File: config.mk
export PLATFORM = asap7
export DESIGN_NAME = bram_snapshot_ctrl
export DESIGN_NICKNAME = d
export VERILOG_FILES = /design/src/rtl/bram_snapshot_ctrl.sv
export SDC_FILE = /design/constraint.sdc
export NUM_CORES = 1
export LEC_CHECK = 0
export BUFFER_PORTS_ARGS = -buffer_cell BUFx2_ASAP7_75t_R
export CORE_ASPECT_RATIO = 1.2
export CORE_MARGIN = 1
export CORE_UTILIZATION = 40
export CORNER = TC
export DETAILED_ROUTE_END_ITERATION = 8
export PLACE_DENSITY = 0.72
export SLEW_MARGIN = 30
export SYNTH_ARGS = -nofsm -noshare
export SYNTH_HDL_FRONTEND = slang
export SYNTH_SLANG_ARGS = --single-unit
File: constraint.sdc
# times in ps, capacitances in fF
create_clock -name fpga_clk -period 350 [get_ports fpga_clk]
set_input_delay 17.5 -clock fpga_clk [delete_from_list [all_inputs] [get_ports fpga_clk]]
set_output_delay 17.5 -clock fpga_clk [all_outputs]
set_load 5 [all_outputs]
File: src/rtl/bram_snapshot_ctrl.sv
// bram_snapshot_ctrl
//   Single-shot capture sequencer that drives the fabric write port of a BRAM.
//   Software arms the block and then triggers it, either directly or from a
//   rising edge on an external line. The incoming sample stream is then written
//   into the buffer until DEPTH = 2**ADDR_WIDTH samples are held. Software polls
//   state/done and reads the buffer back over its own port.
//
//   Optional feature macro: SNAP_PRETRIG_EN
//     When defined, the buffer runs as a ring while ARMED and keeps PRETRIG
//     samples of history ahead of the trigger sample.
//     When undefined, nothing is written while ARMED and the trigger sample
//     always lands at address 0.
//
// Ports
//   fpga_clk     capture / BRAM clock
//   rst          synchronous active-high reset
//   arm          pulse: start or restart a snapshot
//   abort        pulse: cancel and return to IDLE (wins over arm)
//   sw_trig      software trigger pulse
//   ext_trig     external trigger level; its rising edge is used
//   ext_trig_en  enables ext_trig
//   din          sample data
//   din_valid    sample qualifier
//   bram_addr    BRAM write address
//   bram_din     BRAM write data
//   bram_we      BRAM write enable
//   state        0 IDLE, 1 ARMED, 2 CAPTURE, 3 DONE
//   done         snapshot complete; held until the next arm or abort
//   wr_count     samples written since the trigger, trigger sample included
//   trig_addr    BRAM address of the trigger sample
module bram_snapshot_ctrl #(
  parameter int unsigned DATA_WIDTH = 32,
  parameter int unsigned ADDR_WIDTH = 10,
  parameter int unsigned PRETRIG    = 64
) (
  input  logic                  fpga_clk,
  input  logic                  rst,
  input  logic                  arm,
  input  logic                  abort,
  input  logic                  sw_trig,
  input  logic                  ext_trig,
  input  logic                  ext_trig_en,
  input  logic [DATA_WIDTH-1:0] din,
  input  logic                  din_valid,
  output logic [ADDR_WIDTH-1:0] bram_addr,
  output logic [DATA_WIDTH-1:0] bram_din,
  output logic                  bram_we,
  output logic [1:0]            state,
  output logic                  done,
  output logic [ADDR_WIDTH:0]   wr_count,
  output logic [ADDR_WIDTH-1:0] trig_addr
);

  localparam int unsigned CW    = ADDR_WIDTH + 1;
  localparam int unsigned DEPTH = 1 << ADDR_WIDTH;
`ifdef SNAP_PRETRIG_EN
  localparam int unsigned CAP_LEN = DEPTH - PRETRIG;
`else
  // Without the pretrigger ring, PRETRIG has no effect on the capture length.
  localparam int unsigned CAP_LEN = DEPTH + (PRETRIG * 0);
`endif

  typedef enum logic [1:0] {
    S_IDLE    = 2'd0,
    S_ARMED   = 2'd1,
    S_CAPTURE = 2'd2,
    S_DONE    = 2'd3
  } state_t;

  state_t                fsm;
  logic [ADDR_WIDTH-1:0] wr_ptr;
  logic                  ext_trig_q;
  logic                  trig;
  logic [CW-1:0]         count_inc;
  logic                  cap_last;
`ifdef SNAP_PRETRIG_EN
  logic [CW-1:0]         fill;
  logic                  fill_ok;
  assign fill_ok = (fill >= CW'(PRETRIG));
`endif

  assign trig      = sw_trig | (ext_trig_en & ext_trig & ~ext_trig_q);
  // Post-trigger count after accepting one more sample, saturating at DEPTH.
  assign count_inc = (wr_count == CW'(DEPTH)) ? wr_count : wr_count + CW'(1);
  assign cap_last  = (count_inc >= CW'(CAP_LEN));
  assign state     = fsm;

  // Sequencer: every write is registered, so a sample taken at cycle t shows up
  // on the BRAM port at cycle t+1.
  always_ff @(posedge fpga_clk) begin
    if (rst) begin
      fsm        <= S_IDLE;
      wr_ptr     <= '0;
      ext_trig_q <= 1'b0;
      bram_we    <= 1'b0;
      bram_addr  <= '0;
      bram_din   <= '0;
      done       <= 1'b0;
      wr_count   <= '0;
      trig_addr  <= '0;
`ifdef SNAP_PRETRIG_EN
      fill       <= '0;
`endif
    end else begin
      ext_trig_q <= ext_trig;
      bram_we    <= 1'b0;
      if (abort) begin
        fsm  <= S_IDLE;
        done <= 1'b0;
      end else if (arm) begin
        // Also covers trig in the same cycle: that trigger is dropped.
        fsm       <= S_ARMED;
        wr_ptr    <= '0;
        wr_count  <= '0;
        done      <= 1'b0;
        trig_addr <= '0;
`ifdef SNAP_PRETRIG_EN
        fill      <= '0;
`endif
      end else begin
        case (fsm)
          S_ARMED: begin
`ifdef SNAP_PRETRIG_EN
            // History ring: every sample is kept while waiting for a trigger.
            if (din_valid) begin
              bram_we   <= 1'b1;
              bram_addr <= wr_ptr;
              bram_din  <= din;
              wr_ptr    <= wr_ptr + ADDR_WIDTH'(1);
              if (fill != CW'(PRETRIG)) fill <= fill + CW'(1);
            end
            // Trigger only once enough history is present.
            if (trig && fill_ok) begin
              fsm       <= S_CAPTURE;
              trig_addr <= wr_ptr;
              if (din_valid) begin
                wr_count <= count_inc;
                if (cap_last) begin
                  fsm  <= S_DONE;
                  done <= 1'b1;
                end
              end
            end
`else
            if (trig) begin
              fsm <= S_CAPTURE;
              if (din_valid) begin
                bram_we   <= 1'b1;
                bram_addr <= wr_ptr;
                bram_din  <= din;
                wr_ptr    <= wr_ptr + ADDR_WIDTH'(1);
                wr_count  <= count_inc;
                if (cap_last) begin
                  fsm  <= S_DONE;
                  done <= 1'b1;
                end
              end
            end
`endif
          end
          S_CAPTURE: begin
            if (din_valid) begin
              bram_we   <= 1'b1;
              bram_addr <= wr_ptr;
              bram_din  <= din;
              wr_ptr    <= wr_ptr + ADDR_WIDTH'(1);
              wr_count  <= count_inc;
              if (cap_last) begin
                fsm  <= S_DONE;
                done <= 1'b1;
              end
            end
          end
          default: ;
        endcase
      end
    end
  end

endmodule
==> results of run 1 <==
per-layer routing:
layer	track usage, %	up-vias	routed length, microns
M6	0	0	0
M7	0	-	0
M2	15.7	1790	372
M1	-	1408	-
M4	3.45	47	120
M5	2.81	0	33
M3	13.2	220	419
tightest hold or removal path, delay by kind of cell:
kind | cells | cell delay [ps]
and+or+nand+nor | 1 | 22
AOI/OAI and AO/OA | 1 | 10
buffers and inverters | 2 | 32
power by group:
part           leakage (nW)  internal [mW]  switching, mW  total (mW)
Combinational          40.2         0.0161         0.0217      0.0378
Clock                  2.52         0.0994         0.0811       0.180
Sequential             14.9          0.232        0.00120       0.233
Total                  57.6          0.347          0.104       0.451
logic make-up (layout without fill, tap and decap cells):
logic type             Yosys count  after routing
AO/OA/AOI/OAI                   95             95
XOR/XNOR                         1              1
buffers and inverters          104            201
flip-flops                      68             68
other                            1             10
AND/OR/NAND/NOR                 99             99
area by class of cell:
class / instances / area (sq um) / share of cell area [%]
tie cells: 10 / 0.437 / 0.767
well taps: 86 / 2.51 / 4.40
inverters: 74 / 3.32 / 5.83
multi-input cells: 195 / 20.6 / 36.1
clock buffers: 14 / 1.82 / 3.19
repair buffers: 111 / 8.37 / 14.7
clock inverters: 2 / 0.146 / 0.256
flip-flops and latches: 68 / 19.8 / 34.8
worst max path at each step:
stage,start,endpoint,slack [ps],cells after the start
3_5_place_dp,state[1],bram_din[28],54,6
5_1_grt,state[1],bram_din[8],40,6
4_1_cts,state[1],bram_din[28],50,6
2_1_floorplan,state[0],wr_count[8],66,7
3_3_place_gp,state[1],bram_din[29],60,6
6_report,state[1],bram_din[31],49,6
layout by cell type, fill, tap and decap left out, drive strengths merged, types with 2 or more instances in the layout:
| master | count |
|---|---|
| NAND2 | 10 |
| OAI21 | 14 |
| OR5 | 3 |
| DFFHQN | 68 |
| AO33 | 3 |
| OR2 | 37 |
| OR3 | 10 |
| OA211 | 39 |
| AND3 | 12 |
| BUF | 125 |
| OR4 | 7 |
| AO31 | 3 |
| INV | 76 |
| NOR3 | 2 |
| AND4 | 6 |
| OAI22 | 2 |
| AOI21 | 5 |
| AO21 | 17 |
| TIELO | 10 |
| NOR2 | 4 |
| OA21 | 9 |
| AND2 | 6 |
state kept, by name (all words and copies together) (netlist names):
register    flops
wr_count       11
bram_din       32
bram_addr      10
done            1
bram_we         1
state           2
ext_trig_q      1
wr_ptr         10
==> results.md, run 1 <==
* Status: finished clean
* CORE AREA at 113 sq um
* Final setup viols at 0
* Layout cell share with drive strength beyond 1 at 48.9%
* Placer Congestion at 0.527
* CTS root buf: BUFx4
* Vias post-DR at 3,465
* Largest net degree at the start of global routing at 34
* Clock sinks at 68
* DP Worst Slack at 54.4 ps
* Main combinational cell family by area after synthesis: compound AO/OA/AOI/OAI gates
* Max Slew Vio Count at 0
* Total track usage at 7.13%
* Post-layout instance area at 57.1 sq um
* PwrDens at 7910 nW/um^2
* Fin Setup TNS at 0 ps
* Max VDD drop at 3.50 mV
* Inst Count DP at 536
* XOR/XNOR share of the synthesized area at 0.347%
* Compound-Gate Fraction of Synth Area at 24.0%
* Cts hold-fix bufs at 8
* Most used DFF post-synth: DFFHQNx1
* Row count at 43
* Cts bufs inserted at 9
* Worst setup SP type: flop
* Layout Cells excl Fill at 560
* Critical Path AT at 357 ps
* Reg2Reg Depth at 6
* Drt drc at 0
* Simple-Gate Fraction of Synth Area at 20.2%
* Hold Crit Start: abort
* Hold Slack at 6.19 ps
* Sequential element share of the synthesized area at 42.9%
* PnR worst setup slack at 49.4 ps
* Pwr Total at 451 uW
* Post-DP HPWL at 703 microns
* Placed cell areas at 54.5 sq um
* Cell taking the most area after synthesis: DFFHQNx1
* Max Cap Viol at 0
* Reg-to-reg critical path startpoint: state[1]
* Yosys reg bits at 68
* RSZ-0062 raised after global routing: false
* Port Buffer Count at 96
* Detailed-route wire length at 946 microns
* Adder-Cell Fraction of Synth Area at 0%
* Area growth from synthesis to layout at 23.4%
* Critical path, cell by cell: INVx3 -> OR3x1 -> AO31x2 -> BUFx3 -> OR2x2 -> OA211x2
* Vias per cell at 6.19
* Die Span Y at 13.8 microns
* Vias in the first global route at 3,322
* Worst relative slew slack at 68.4%
* Final period utilization at 85.9%
* Skew final at 3.25 ps
* Max stage delay on crit path at 82 ps
* Mapped cell area at 46.2 sq um
* Router iterations before antenna repair at 3
* Top cells by area, synth: DFFHQNx1 43%, OA211x2 9.8%, OR2x2 7.0%, INVx1 6.7%, BUFx2 3.9%
* First-pass GRT wire length at 1540 microns
* Yosys synthesis warning count at 1
* Slowest stage cell, crit path: DFFHQNx1
* Post-CTS setup repair buffer count at 0
* Netlist cell types at 36
* I/O pins at 107
* WS Path Type: flop to flop
* Most frequent cell after synthesis: INVx1
* Syn Inst Count at 368
* Hold path endpoint: done
* Initial DRC count at 78
* Diode count at 0
* Final worst path period need at 301 ps
* Die X-Extent at 11.8 microns
* Asr flop ratio synth at 0%
* Die area at 163 sq um
* Grt total ovfl at 0
* CP max FO at 24
* R2r setup slk at 49 ps
* Post-CTS Resized at 0
* Yosys top cell area share at 42.9%
* CTS clk-pin slew, worst paths at 21 ps
* WL per Instance at 1.69 microns
* Reg2reg end: bram_din[31]
* CP top delay family: compound AO/OA/AOI/OAI gates
* ANT nets after route at 0
* Worst skew pair latency at 61 ps
* Hold Vio Cnt, Final at 0
* Slew @ Worst Pin at 101 ps
* Commonest cells post-synth: 71 x INVx1, 68 x DFFHQNx1, 39 x OA211x2, 37 x OR2x2, 25 x BUFx2
* CTS tree: done
* Initial core utilization at 40.7%
* Clk buf depth at 2
* F_max at 3.33 GHz
* Element type at the critical path end: flop
* HP Class: input pin to flop
* Fill count at 608
* Leakage Power at 57.6 nW
* Mapped Avg Cell Area at 0.126 sq um
* CTS H-tree depth at 3
* Required @ worst endpoint at 407 ps
* CP bufs+invs at 2
* Fin util at 50.3%
* Worst hold path depth at 4
* Final Net Count at 509
Power figures use the tool's default switching activity.
==> inputs of run 2 (changes only) <==
--- a/config.mk
+++ b/config.mk
@@ -6,12 +6,14 @@
 export NUM_CORES = 1
 export LEC_CHECK = 0
 export BUFFER_PORTS_ARGS = -buffer_cell BUFx2_ASAP7_75t_R
+export CELL_PAD_IN_SITES_DETAIL_PLACEMENT = 1
+export CELL_PAD_IN_SITES_GLOBAL_PLACEMENT = 1
 export CORE_ASPECT_RATIO = 1.2
 export CORE_MARGIN = 1
 export CORE_UTILIZATION = 40
 export CORNER = TC
 export DETAILED_ROUTE_END_ITERATION = 8
-export PLACE_DENSITY = 0.72
+export PLACE_DENSITY = 0.88
 export SLEW_MARGIN = 30
 export SYNTH_ARGS = -nofsm -noshare
 export SYNTH_HDL_FRONTEND = slang
==> run 2 against run 1 <==
Net effect: wire length rose by 5.6%; combinational power barely moved; clock-buffer cell count fell by 2; critical path depth did not move; sequential power barely moved; via count rose by 1.1%; clock power rose by 14%; critical path type unchanged.
==> results.md, run 2 (synthesis results as in run 1) <==
* Placed cell areas at 54.2 sq um (-0.54%)
* Leakage Power at 57.5 nW (-0.19%)
* Reg with most FFs: bram_din
* Skew final at 4.61 ps (+1.36 ps)
* Commonest non-fill, non-tap cell in the layout: BUFx2
* Final period utilization at 88.2% (+2.4 points)
* First-pass GRT wire length at 1650 microns (+7.2%)
* I/O pins at 107 (unchanged)
* CTS clk-pin slew, worst paths at 23 ps (+2 ps)
* CP max FO at 34 (+42%)
* Status: finished clean
* Worst setup SP type: flop
* Final worst path period need at 309 ps (+8.26 ps)
* Max VDD drop at 3.14 mV (-10%)
* Internal Pwr Total at 367 uW (+5.6%)
* PnR worst setup slack at 41.2 ps (-8.26 ps)
* Max Cap Viol at 0 (unchanged)
* Vias post-DR at 3,502 (+1.1%)
* DP Worst Slack at 41.9 ps (-12.5 ps)
* Die Span Y at 13.8 microns (unchanged)
* Slew @ Worst Pin at 165 ps (+64.3 ps)
* Vias per cell at 6.29 (+1.6%)
* Share of total power in sequential cells at 48.8% (-2.8 points)
* CORE AREA at 113 sq um (unchanged)
* Vias in the first global route at 3,535 (+6.4%)
* Final Net Count at 507 (-0.39%)
* Combinational fraction of design power at 7.9% (-0.5 points)
* RSZ-0062 raised after global routing: false
* Post-layout instance area at 57.1 sq um (unchanged)
* PwrDens at 8360 nW/um^2 (+5.6%)
* Clk buf depth at 2 (unchanged)
* Placer Congestion at 0.517 (-1.8%)
* Detailed-route wire length at 999 microns (+5.6%)
* Worst skew pair latency at 63 ps (about the same)
* Post-CTS Resized at 0 (unchanged)
* CTS tree: done
* Die X-Extent at 11.8 microns (unchanged)
* Switching part of the total power at 23.1% (+0.066 points)
* Worst relative slew slack at 48.4% (-20 points)
* Fin Setup TNS at 0 ps (unchanged)
* Router iterations before antenna repair at 3 (unchanged)
* Element type at the critical path end: flop
* Diode count at 0 (unchanged)
* Grt total ovfl at 0 (unchanged)
* WL per Instance at 1.79 microns (+6.2%)
* Required @ worst endpoint at 408 ps (+2 ps)
* F_max at 3.24 GHz (-2.7%)
* Row count at 43 (unchanged)
* Largest registers: bram_din (32), wr_count (11)
* Largest register FFs at 32 (unchanged)
* ANT nets after route at 0 (unchanged)
* Layout cell share with drive strength beyond 1 at 48.6% (-0.33 points)
* HP Class: input pin to flop
* WS Path Type: flop to flop
* Switching power total at 110 uW (+5.9%)
* Hold Slack at 3.71 ps (-2.48 ps)
* Hold Vio Cnt, Final at 0 (unchanged)
* Final setup viols at 0 (unchanged)
* Post-DP HPWL at 741 microns (+5.5%)
* Cts bufs inserted at 9 (unchanged)
* Clock sinks at 68 (unchanged)
* Most frequent cells in the layout: 104 x BUFx2, 71 x INVx1, 68 x DFFHQNx1
* Port Buffer Count at 96 (unchanged)
* Largest net degree at the start of global routing at 46 (+35%)
* CTS root buf: BUFx4
* Initial core utilization at 40.7% (unchanged)
* CTS H-tree depth at 3 (unchanged)
* Initial DRC count at 96 (+23%)
* Max Slew Vio Count at 0 (unchanged)
* Die area at 163 sq um (unchanged)
* Drt drc at 0 (unchanged)
* Critical Path AT at 367 ps (+10 ps)
* Clk pwr share at 43.3% (+3.3 points)
* Total track usage at 7.58% (+0.45 points)
* Area growth from synthesis to layout at 23.4% (unchanged)
==> run 2: cell count changes in the layout (fill, tap and decap cells not counted), sizes merged <==
cell	change
BUF	-4
INV	+1
==> run 2: worst paths after layout <==
path	startpoint	end	slack [ps]	cells after the start
setup / recovery	state[0]	bram_addr[2]	41	6
hold / removal	arm	wr_count[1]	4	4
setup reg to reg	state[0]	bram_addr[2]	41	6
hold reg to reg	wr_count[10]	wr_count[10]	53	1
==> run 2: critical path, cell delays in order (launching register included) <==
cell	delay, ps
DFFHQNx1	73
INVx2	28
AND3x1	34
OA31x2	72
BUFx3	46
NAND2x1	10
OA211x2	35
==> run 2: layout make-up <==
class                      count  area [sq um]
fill                         805          56.4
multi-input combinational    195          20.6
sequential                    68          19.8
timing repair buffer         109          8.08
inverter                      74          3.32
tap                           86          2.51
clock buffer                  12          2.00
tie                           10         0.437
clock inverter                 3         0.262
==> run 2: routing by layer <==
layer  up-vias  GRT usage, %  wire length [microns]
M1        1403             -                      -
M2        1852          17.3                    416
M3         199          14.7                    460
M4          48          3.03                     93
M5           0          2.01                     28
M6           0             0                      0
M7           -             0                      0
==> run 2: repair_timing <==
action,in CTS,in global routing
setup buffers,0,0
hold endpoints to repair,9,0
hold buffers,8,0
==> run 2: power by group through the flow <==
| stage | combinational [mW] | clock, mW | sequential [mW] |
|---|---|---|---|
| after global placement | 0.0358 | 0 | 0.243 |
| final | 0.0376 | 0.206 | 0.233 |
| after floorplan | 0.0266 | 0 | 0.243 |
| after CTS | 0.0378 | 0.208 | 0.233 |
| after global routing | 0.0397 | 0.216 | 0.233 |
| after detailed placement | 0.0362 | 0 | 0.243 |
==> run 2: per-stage QoR <==
step	std cells	utilization (%)	total power, mW
after global placement	534	47.8	0.279
after floorplan	377	-	0.269
after global routing	557	50.3	0.488
after detailed placement	534	47.8	0.279
after CTS	557	50.3	0.479
final	557	50.3	0.477
